$ cat src/rtl/id_ex_stage_reg.sv
// ID/EX pipeline stage register with valid/ready flow control.
//
// Carries decoded control and operand data from decode to execute. Supports
// synchronous flush, automatic bubble (NOP) insertion when empty, and an
// optional skid buffer that makes in_ready a pure flop output.
//
// Ports:
//   clk, rst_n           clock, asynchronous active-low reset
//   flush                synchronous kill of held and incoming entries
//   in_valid / in_ready  decode-side handshake
//   *_in                 decoded payload from decode
//   out_valid / out_ready execute-side handshake
//   load .. instruction_out  registered payload (bubble when out_valid=0)
module id_ex_stage_reg #(
  parameter int unsigned     XLEN      = 32,
  parameter int unsigned     ALU_W     = 4,
  parameter int unsigned     WB_W      = 2,
  parameter int unsigned     SKID      = 1,
  parameter logic [XLEN-1:0] NOP_INSTR = XLEN'(32'h0000_0013)
) (
  input  logic             clk,
  input  logic             rst_n,
  input  logic             flush,
  input  logic             in_valid,
  output logic             in_ready,
  input  logic             load_in,
  input  logic             store_in,
  input  logic             next_sel_in,
  input  logic             branch_result_in,
  input  logic [ALU_W-1:0] alu_control_in,
  input  logic [WB_W-1:0]  mem_to_reg_in,
  input  logic [XLEN-1:0]  opa_mux_in,
  input  logic [XLEN-1:0]  opb_mux_in,
  input  logic [XLEN-1:0]  opb_data_in,
  input  logic [XLEN-1:0]  pre_address_in,
  input  logic [XLEN-1:0]  instruction_in,
  output logic             out_valid,
  input  logic             out_ready,
  output logic             load,
  output logic             store,
  output logic             next_sel,
  output logic             branch_result,
  output logic [ALU_W-1:0] alu_control,
  output logic [WB_W-1:0]  mem_to_reg,
  output logic [XLEN-1:0]  opa_mux_out,
  output logic [XLEN-1:0]  opb_mux_out,
  output logic [XLEN-1:0]  opb_data_out,
  output logic [XLEN-1:0]  pre_address_out,
  output logic [XLEN-1:0]  instruction_out
);

  localparam int unsigned PW = 4 + ALU_W + WB_W + 5 * XLEN;
  typedef logic [PW-1:0] payload_t;

  localparam payload_t Bubble = {4'b0000, {ALU_W{1'b0}}, {WB_W{1'b0}}, {(4 * XLEN){1'b0}},
                                 NOP_INSTR};

  payload_t in_pl;
  payload_t main_q, main_d;
  logic     accept, xfer;

  assign in_pl = {load_in, store_in, next_sel_in, branch_result_in, alu_control_in,
                  mem_to_reg_in, opa_mux_in, opb_mux_in, opb_data_in, pre_address_in,
                  instruction_in};

  assign {load, store, next_sel, branch_result, alu_control, mem_to_reg, opa_mux_out,
          opb_mux_out, opb_data_out, pre_address_out, instruction_out} = main_q;

  assign accept = in_valid && in_ready && !flush;
  assign xfer   = out_valid && out_ready;

  if (SKID == 0) begin : g_single
    logic valid_q, valid_d;

    // Combinational ready: a full register frees up when execute takes it.
    assign in_ready  = !valid_q || out_ready;
    assign out_valid = valid_q;

    always_comb begin
      main_d  = main_q;
      valid_d = valid_q;
      if (flush) begin
        main_d  = Bubble;
        valid_d = 1'b0;
      end else if (accept) begin
        main_d  = in_pl;
        valid_d = 1'b1;
      end else if (xfer) begin
        main_d  = Bubble;
        valid_d = 1'b0;
      end
    end

    always_ff @(posedge clk or negedge rst_n) begin
      if (!rst_n) begin
        main_q  <= Bubble;
        valid_q <= 1'b0;
      end else begin
        main_q  <= main_d;
        valid_q <= valid_d;
      end
    end
  end else begin : g_skid
    typedef enum logic [1:0] {StEmpty, StOne, StTwo} state_e;

    state_e   state_q, state_d;
    payload_t skid_q, skid_d;
    logic     in_ready_q;

    // Ready is registered from the next state so no in/out combinational path.
    assign in_ready  = in_ready_q;
    assign out_valid = (state_q != StEmpty);

    always_comb begin
      state_d = state_q;
      main_d  = main_q;
      skid_d  = skid_q;
      if (flush) begin
        state_d = StEmpty;
        main_d  = Bubble;
        skid_d  = Bubble;
      end else begin
        case (state_q)
          StEmpty: begin
            if (accept) begin
              main_d  = in_pl;
              state_d = StOne;
            end
          end
          StOne: begin
            if (accept && xfer) begin
              main_d = in_pl;
            end else if (accept) begin
              skid_d  = in_pl;
              state_d = StTwo;
            end else if (xfer) begin
              main_d  = Bubble;
              state_d = StEmpty;
            end
          end
          StTwo: begin
            if (xfer) begin
              main_d  = skid_q;
              skid_d  = Bubble;
              state_d = StOne;
            end
          end
          default: begin
            state_d = StEmpty;
            main_d  = Bubble;
            skid_d  = Bubble;
          end
        endcase
      end
    end

    always_ff @(posedge clk or negedge rst_n) begin
      if (!rst_n) begin
        state_q    <= StEmpty;
        main_q     <= Bubble;
        skid_q     <= Bubble;
        in_ready_q <= 1'b1;
      end else begin
        state_q    <= state_d;
        main_q     <= main_d;
        skid_q     <= skid_d;
        in_ready_q <= (state_d != StTwo);
      end
    end
  end

endmodule

$ cat config.mk
export PLATFORM = asap7
export DESIGN_NAME = id_ex_stage_reg
export DESIGN_NICKNAME = d
export VERILOG_FILES = /design/src/rtl/id_ex_stage_reg.sv
export SDC_FILE = /design/constraint.sdc
export NUM_CORES = 1
export LEC_CHECK = 0
export BUFFER_PORTS_ARGS = -buffer_cell BUFx2_ASAP7_75t_R
export CORE_ASPECT_RATIO = 0.9
export CORE_UTILIZATION = 59
export CORNER = BC
export CTS_BUF_LIST = BUFx8_ASAP7_75t_R
export DETAILED_ROUTE_END_ITERATION = 7
export GPL_TIMING_DRIVEN = 0
export HOLD_SLACK_MARGIN = 2.0
export PLACE_DENSITY = 0.84
export SLEW_MARGIN = 10
export SYNTH_ARGS = -nofsm -noshare
export SYNTH_HDL_FRONTEND = slang
export SYNTH_SLANG_ARGS = --single-unit
$ cat constraint.sdc
# times in ps, capacitances in fF
create_clock -name clk -period 380 [get_ports clk]
set_input_delay 0 -clock clk [delete_from_list [all_inputs] [get_ports clk]]
set_output_delay 0 -clock clk [all_outputs]
set_load 1 [all_outputs]
==> metrics.csv, run 1 <==
stage,metric,value,unit
run_status,outcome,finished clean,
power_and_ir_drop,maximum vdd drop,3.17,mV
sta,"Setup violations, final",0,
die,chip width,25.3,µm
setup_path,Critical Path Sink,main_q[26],
final_layout,storage element area,130,µm²
final_layout,Layout Utilization,84.8,%
final_layout,Ant. Diodes,0,
route,Vias/cell,7.93,
sta,f_max,3.96,GHz
setup_path,Critical R2R Capture,main_q[26],
placement,Area after DPL,334,µm²
clocking,clock root cell,BUFx8,
sta,min Tclk post-route,253,ps
global_routing,first-pass GRT wire length,13600,µm
placement,Placer Congestion,0.596,
clocking,CTS buffer count,41,
die,area of the core,483,µm²
logic_synthesis,area share of the largest cell type after synthesis,45.2,%
setup_path,max incr delay on CP,43,ps
route,drt drc,0,
clocking,Worst-path clk slew,13,ps
power_and_ir_drop,leakage,199,nW
sta,worst clock skew,4.57,ps
route,Routed Wire Length,9890,µm
route,DR WL M3,4940,µm
logic_synthesis,synth top area cells,"DFFASRHQNx1, AO21x1, NOR2x1",
placement,I/O Buffers,344,
die,Starting Density,59.6,%
final_layout,area of the multi-input gates,130,µm²
setup_path,Critical path origin,g_skid.state_q[0],
sta,Tcrit/Tclk final,66.5,%
sta,slew margin rel.,9.75,%
power_and_ir_drop,Power Density,7260,nW/µm²
route,DR vias,30366,
logic_synthesis,Syn. warnings,1,
route,routed length on M4,1810,µm
clocking,Max clock buf depth,3,
setup_path,Worst Path Buf+Inv,6,
logic_synthesis,cell taking the most area after synthesis,DFFASRHQNx1,
placement,dpl hpwl,5700,µm
logic_synthesis,main flop type after synthesis,DFFASRHQNx1,
final_layout,"Design Area, Final",409,µm²
setup_path,FF-to-FF Start,g_skid.state_q[0],
die,Die Y,23.0,µm
global_routing,total track usage,18.0,%
final_layout,FILL cells,1634,
route,M2 WL,2630,µm
setup_path,"Max FO, Critical Path",10,
setup_path,worst setup path class,reg -> reg,
die,num rows,77,
global_routing,grt total ovfl,0,
logic_synthesis,Netlist cell types,32,
logic_synthesis,register bit total from synthesis,343,
setup_path,CP startpoint kind,flip-flop,
logic_synthesis,"Avg Cell Area, Syn",0.143,µm²
setup_path,Critical Path AT,301,ps
logic_synthesis,most numerous cell in the Yosys netlist,DFFASRHQNx1,
final_layout,area delta synth->final,42.2,%
logic_synthesis,Post-synth top cells,"DFFASRHQNx1, AO21x1, NOR2x1",
logic_synthesis,ys async rst share,100,%
hold_path,worst min path class,in -> reg,
clocking,CTS tree,done,
clocking,Post-CTS Setup Bufs,0,
sta,"Hold Vio Cnt, Final",0,
route,Avg WL per Cell,2.58,µm
setup_path,WP data required,428,ps
power_and_ir_drop,Total Power,2.97,mW
global_routing,vias in the first global route,25340,
setup_path,worst path cell trace,BUFx6f > INVx2 > AND5x2 > BUFx6f > BUFx4f > AO32x1 > BUFx2 > AO22x2 > BUFx2,
clocking,clock sink count,343,
setup_path,"delay-heaviest family, CP",buffers and inverters,
run,maxcap violations,0,
route,antenna-violating nets left,0,
die,I/O pin cnt,347,
sta,Slew @ Worst Pin,289,ps
setup_path,CP Depth,9,
logic_synthesis,sequential area share after synthesis,45.2,%
global_routing,maximum number of pins on one net before global-route repair,103,
die,die area,580,µm²
logic_synthesis,synthesized area,288,µm²
logic_synthesis,Synth Instances,2015,
final_layout,net count reported at finish,3826,
setup_path,CP endpoint kind,flip-flop,
final_layout,share of layout cells above drive strength 1,47.5,%
setup_path,R2R cell count,9,
clocking,Skew-Pair Late Insertion Delay,65,ps
setup_path,Reg2Reg Setup Slack,127,ps
route,Initial DRC Count,848,
setup_path,"Slowest-stage cell, CP",DFFASRHQNx1,
clocking,htree depth,2,
sta,RSZ-0062 raised after global routing,no,
sta,fin. max-slew vios,0,
hold_path,hold path cells,6,
route,DRT Pass-1 Iters,5,
## per-layer routing
metal  GRT usage [%]  vias up  share of wire (%)
M1                 -    10262                  -
M6                 0        2              0.040
M7                 0        -              0.051
M2              41.4    15473                 27
M3              37.0     4119                 50
M5              5.31        8                5.0
M4              5.11      502                 18
## cell usage in the layout (no fill, tap or decap)
master / count
AO22x2: 131
AND5x1: 167
AO31x2: 1
INVx3: 1
TIEHIx1: 343
AND4x2: 1
OAI22x1: 1
BUFx2: 1447
NAND2x1: 5
NOR2x2: 1
OA22x2: 4
AND2x2: 39
AND5x2: 1
OR2x2: 1
OA33x2: 4
AO22x1: 75
NOR3x1: 1
BUFx4f: 10
BUFx6f: 20
OA211x2: 2
NOR2x1: 334
NAND2x2: 1
AO32x1: 128
AND3x1: 4
BUFx16f: 3
INVx2: 8
INVx1: 186
AND3x4: 1
OR3x1: 3
DFFASRHQNx1: 343
BUFx8: 53
BUFx3: 13
OA21x2: 5
AO21x1: 339
INVx5: 1
## where the power goes
part / switching, mW / internal [mW]
clock network: 0.517 / 0.627
logic: 0.453 / 0.409
registers: 0.0337 / 0.933
total: 1.00 / 1.97
## worst min path at each step
stage | slack [ps] | start | to
after CTS | -36 | instruction_in[6] | g_skid.skid_q[6]
final | 3 | opb_data_in[27] | main_q[91]
after global placement | 27 | instruction_in[1] | g_skid.skid_q[1]
after global routing | 1 | pre_address_in[11] | main_q[43]
after detailed placement | 9 | rst_n | main_q[126]
after floorplan | -26 | rst_n | g_skid.skid_q[0]
## logic make-up (layout without fill, tap and decap cells)
kind of cell,count (synthesis),after routing,synth area share (%)
and+or+nand+nor,559,559,18.9
buffers and inverters,422,1742,9.63
DFF,343,343,45.2
AOI/OAI and AO/OA,690,690,26.3
other,1,343,0.0152
## worst min-delay path, cell delays in order
cell    delay (ps)
BUFx2           10
BUFx2           12
BUFx2           12
BUFx2           14
AO32x1          17
AO22x2          14
## what timing repair did
action,CTS,global route
endpoints found under the hold margin,671,178
gates resized for setup,0,0
hold buffers,586,318
## stage by stage
| stage | setup TNS (ps) | worst slack [ps] | hold WS, ps | cells |
|---|---|---|---|---|
| 2_1_floorplan | 0 | 189 | -25.8 | 2357 |
| 3_3_place_gp | -15846 | -208 | 27.4 | 2855 |
| 3_5_place_dp | 0 | 160 | 9.08 | 2858 |
| 4_1_cts | 0 | 136 | -35.9 | 3513 |
| 5_1_grt | 0 | 125 | 1.45 | 3831 |
| 6_report | 0 | 127 | 3.08 | 3831 |
## area by class of cell
cell class                 instances  share of cell area (%)
buffer                           243                    4.84
clock buffer                      52                    2.22
clock inverter                    17                   0.210
inverter                         179                    1.93
multi-input combinational       1249                    31.8
sequential                       343                    31.8
tap                              154                    1.10
tie                              343                    3.66
timing repair buffer            1251                    22.5
## registers in the layout, indices dropped and copies added (netlist names)
signal / flops
g_skid.skid_q: 170
in_ready: 1
main_q: 170
g_skid.state_q: 2
Note: power is estimated with default switching activity, not from simulation.
==> run 2: changes to the inputs <==
--- a/config.mk
+++ b/config.mk
@@ -7,13 +7,13 @@
 export LEC_CHECK = 0
 export BUFFER_PORTS_ARGS = -buffer_cell BUFx2_ASAP7_75t_R
 export CORE_ASPECT_RATIO = 0.9
-export CORE_UTILIZATION = 59
+export CORE_UTILIZATION = 54
 export CORNER = BC
 export CTS_BUF_LIST = BUFx8_ASAP7_75t_R
 export DETAILED_ROUTE_END_ITERATION = 7
 export GPL_TIMING_DRIVEN = 0
 export HOLD_SLACK_MARGIN = 2.0
-export PLACE_DENSITY = 0.84
+export PLACE_DENSITY = 0.81
 export SLEW_MARGIN = 10
 export SYNTH_ARGS = -nofsm -noshare
 export SYNTH_HDL_FRONTEND = slang
==> constraint.sdc (replaced) <==
# times in ps, capacitances in fF
create_clock -name clk -period 215 [get_ports clk]
set_input_delay 0 -clock clk [delete_from_list [all_inputs] [get_ports clk]]
set_output_delay 0 -clock clk [all_outputs]
set_load 1 [all_outputs]
==> metrics.csv, run 2 (synthesized netlist as in run 1, its figures left out) <==
stage,metric,value,unit
power_and_ir_drop,switching share of power,33.2,%
power_and_ir_drop,Int Pwr,3.52,mW
sta,Hold WS,3.15,ps
die,I/O pin cnt,347,
die,Starting Density,54.9,%
setup_path,R2R cell count,7,
clocking,CTS buffer count,41,
route,antenna-violating nets left,0,
route,drt drc,0,
setup_path,Critical Path AT,264,ps
hold_path,WHS Endpoint,g_skid.skid_q[163],
run,maxcap violations,0,
final_layout,most frequent cells in the layout,"BUFx2, DFFASRHQNx1, TIEHIx1",
sta,slew margin rel.,-8.04,%
power_and_ir_drop,combinational group share of total power,28.8,%
final_layout,share of layout cells above drive strength 1,44.3,%
placement,dpl hpwl,5790,µm
final_layout,"Design Area, Final",395,µm²
die,area of the core,525,µm²
clocking,CTS tree,done,
final_layout,Ant. Diodes,0,
die,chip width,26.3,µm
placement,Area after DPL,334,µm²
clocking,Max clock buf depth,3,
sta,"Hold Vio Cnt, Final",0,
setup_path,worst setup path class,reg -> reg,
power_and_ir_drop,power share of the sequential group,32.4,%
run_status,outcome,"complete, but fails checks",
hold_path,hold_sp,alu_control_in[1],
sta,Slew @ Worst Pin,346,ps
power_and_ir_drop,Clock power frac,38.9,%
global_routing,vias in the first global route,25087,
hold_path,hold path cells,6,
route,Avg WL per Cell,2.58,µm
global_routing,total track usage,16.8,%
final_layout,area delta synth->final,37.3,%
route,Routed Wire Length,9340,µm
power_and_ir_drop,Power Density,13300,nW/µm²
global_routing,maximum number of pins on one net before global-route repair,100,
setup_path,CP startpoint kind,flip-flop,
sta,worst clock skew,4.71,ps
clocking,clock sink count,343,
setup_path,Critical path origin,g_skid.state_q[1],
clocking,Worst-path clk slew,12,ps
route,M2 WL,2720,µm
die,num rows,80,
placement,Placer Congestion,0.609,
sta,f_max,4.68,GHz
sta,min Tclk post-route,214,ps
route,DRT Pass-1 Iters,7,
setup_path,WP data required,266,ps
setup_path,"Max FO, Critical Path",10,
final_layout,biggest regs,"g_skid.skid_q (170), main_q (170), g_skid.state_q (2)",
clocking,clock root cell,BUFx8,
placement,I/O Buffers,344,
hold_path,worst min path class,in -> reg,
route,routed length on M4,1570,µm
global_routing,first-pass GRT wire length,13700,µm
sta,RSZ-0062 raised after global routing,yes,
global_routing,grt total ovfl,0,
power_and_ir_drop,NetSw,1.75,mW
clocking,htree depth,2,
final_layout,"most common cell after layout, fill and taps aside",BUFx2,
route,DR WL M3,4650,µm
clocking,Skew-Pair Late Insertion Delay,66,ps
setup_path,Reg2Reg Setup Slack,1,ps
die,Die Y,23.9,µm
sta,"Setup violations, final",0,
power_and_ir_drop,maximum vdd drop,6.63,mV
power_and_ir_drop,Total Power,5.27,mW
die,die area,630,µm²
route,Vias/cell,7.92,
run_status,failing checks,max-slew violations,
setup_path,Critical R2R Capture,main_q[87],
setup_path,FF-to-FF Start,g_skid.state_q[1],
power_and_ir_drop,leakage,184,nW
sta,fin. max-slew vios,28,
sta,Setup TNS,0,ps
route,Initial DRC Count,788,
route,DR vias,28710,
setup_path,CP endpoint kind,flip-flop,
final_layout,net count reported at finish,3614,
sta,Tcrit/Tclk final,99.4,%
-- run 2: worst max-delay path by stage --
stage / endpoint / cells past startpoint
4_1_cts: main_q[25] / 7
3_5_place_dp: main_q[44] / 7
2_1_floorplan: main_q[65] / 7
5_1_grt: main_q[87] / 7
6_report: main_q[87] / 7
3_3_place_gp: in_ready / 1
-- run 2: area by class of cell --
| type | instances | area [µm²] |
|---|---|---|
| clock buffers | 54 | 9.45 |
| repair buffers | 1040 | 76.9 |
| tie cells | 343 | 15.0 |
| clock inverters | 16 | 0.787 |
| plain buffers | 242 | 20.4 |
| multi-input cells | 1249 | 130 |
| inverters | 179 | 7.95 |
| fillers | 2209 | 130 |
| flip-flops and latches | 343 | 130 |
| well taps | 160 | 4.67 |
-- run 2: worst max-delay path, stage by stage, from the launching register on --
cell and delay, ps:
DFFASRHQNx1 42, BUFx6f 20, INVx3 12, OR2x2 17
OA211x2 28, BUFx3 25, BUFx3 24, AO22x2 23
-- run 2: routing by layer --
metal  share of wire (%)  track usage [%]
M5                   4.1             4.37
M7                     0                0
M2                    29             38.4
M6                 0.096            0.135
M3                    50             35.2
M4                    17             4.51
-- run 2: metrics by stage --
step	utilization, %	instances	worst slack [ps]
after global placement	63.4	2861	-348
after detailed placement	63.6	2864	-7.56
after CTS	73.7	3522	-1.51
final	75.3	3626	1.27
after global routing	75.3	3626	-0.620
after floorplan	-	2357	24.5
-- run 2: timing repair --
action | CTS | global route
hold endpoints to repair | 488 | 99
pin swaps | 1 | 0
hold buffers | 588 | 102
setup buffers | 0 | 3
endpoints found under the setup margin | 126 | 235
-- run 2: power by group through the flow --
stage | Clock [mW] | Combinational (mW) | Sequential, mW
after floorplan | 0 | 0.783 | 1.73
after global placement | 0 | 1.16 | 1.74
after detailed placement | 0 | 1.18 | 1.74
after CTS | 2.03 | 1.42 | 1.70
after global routing | 2.12 | 1.57 | 1.71
final | 2.05 | 1.52 | 1.71
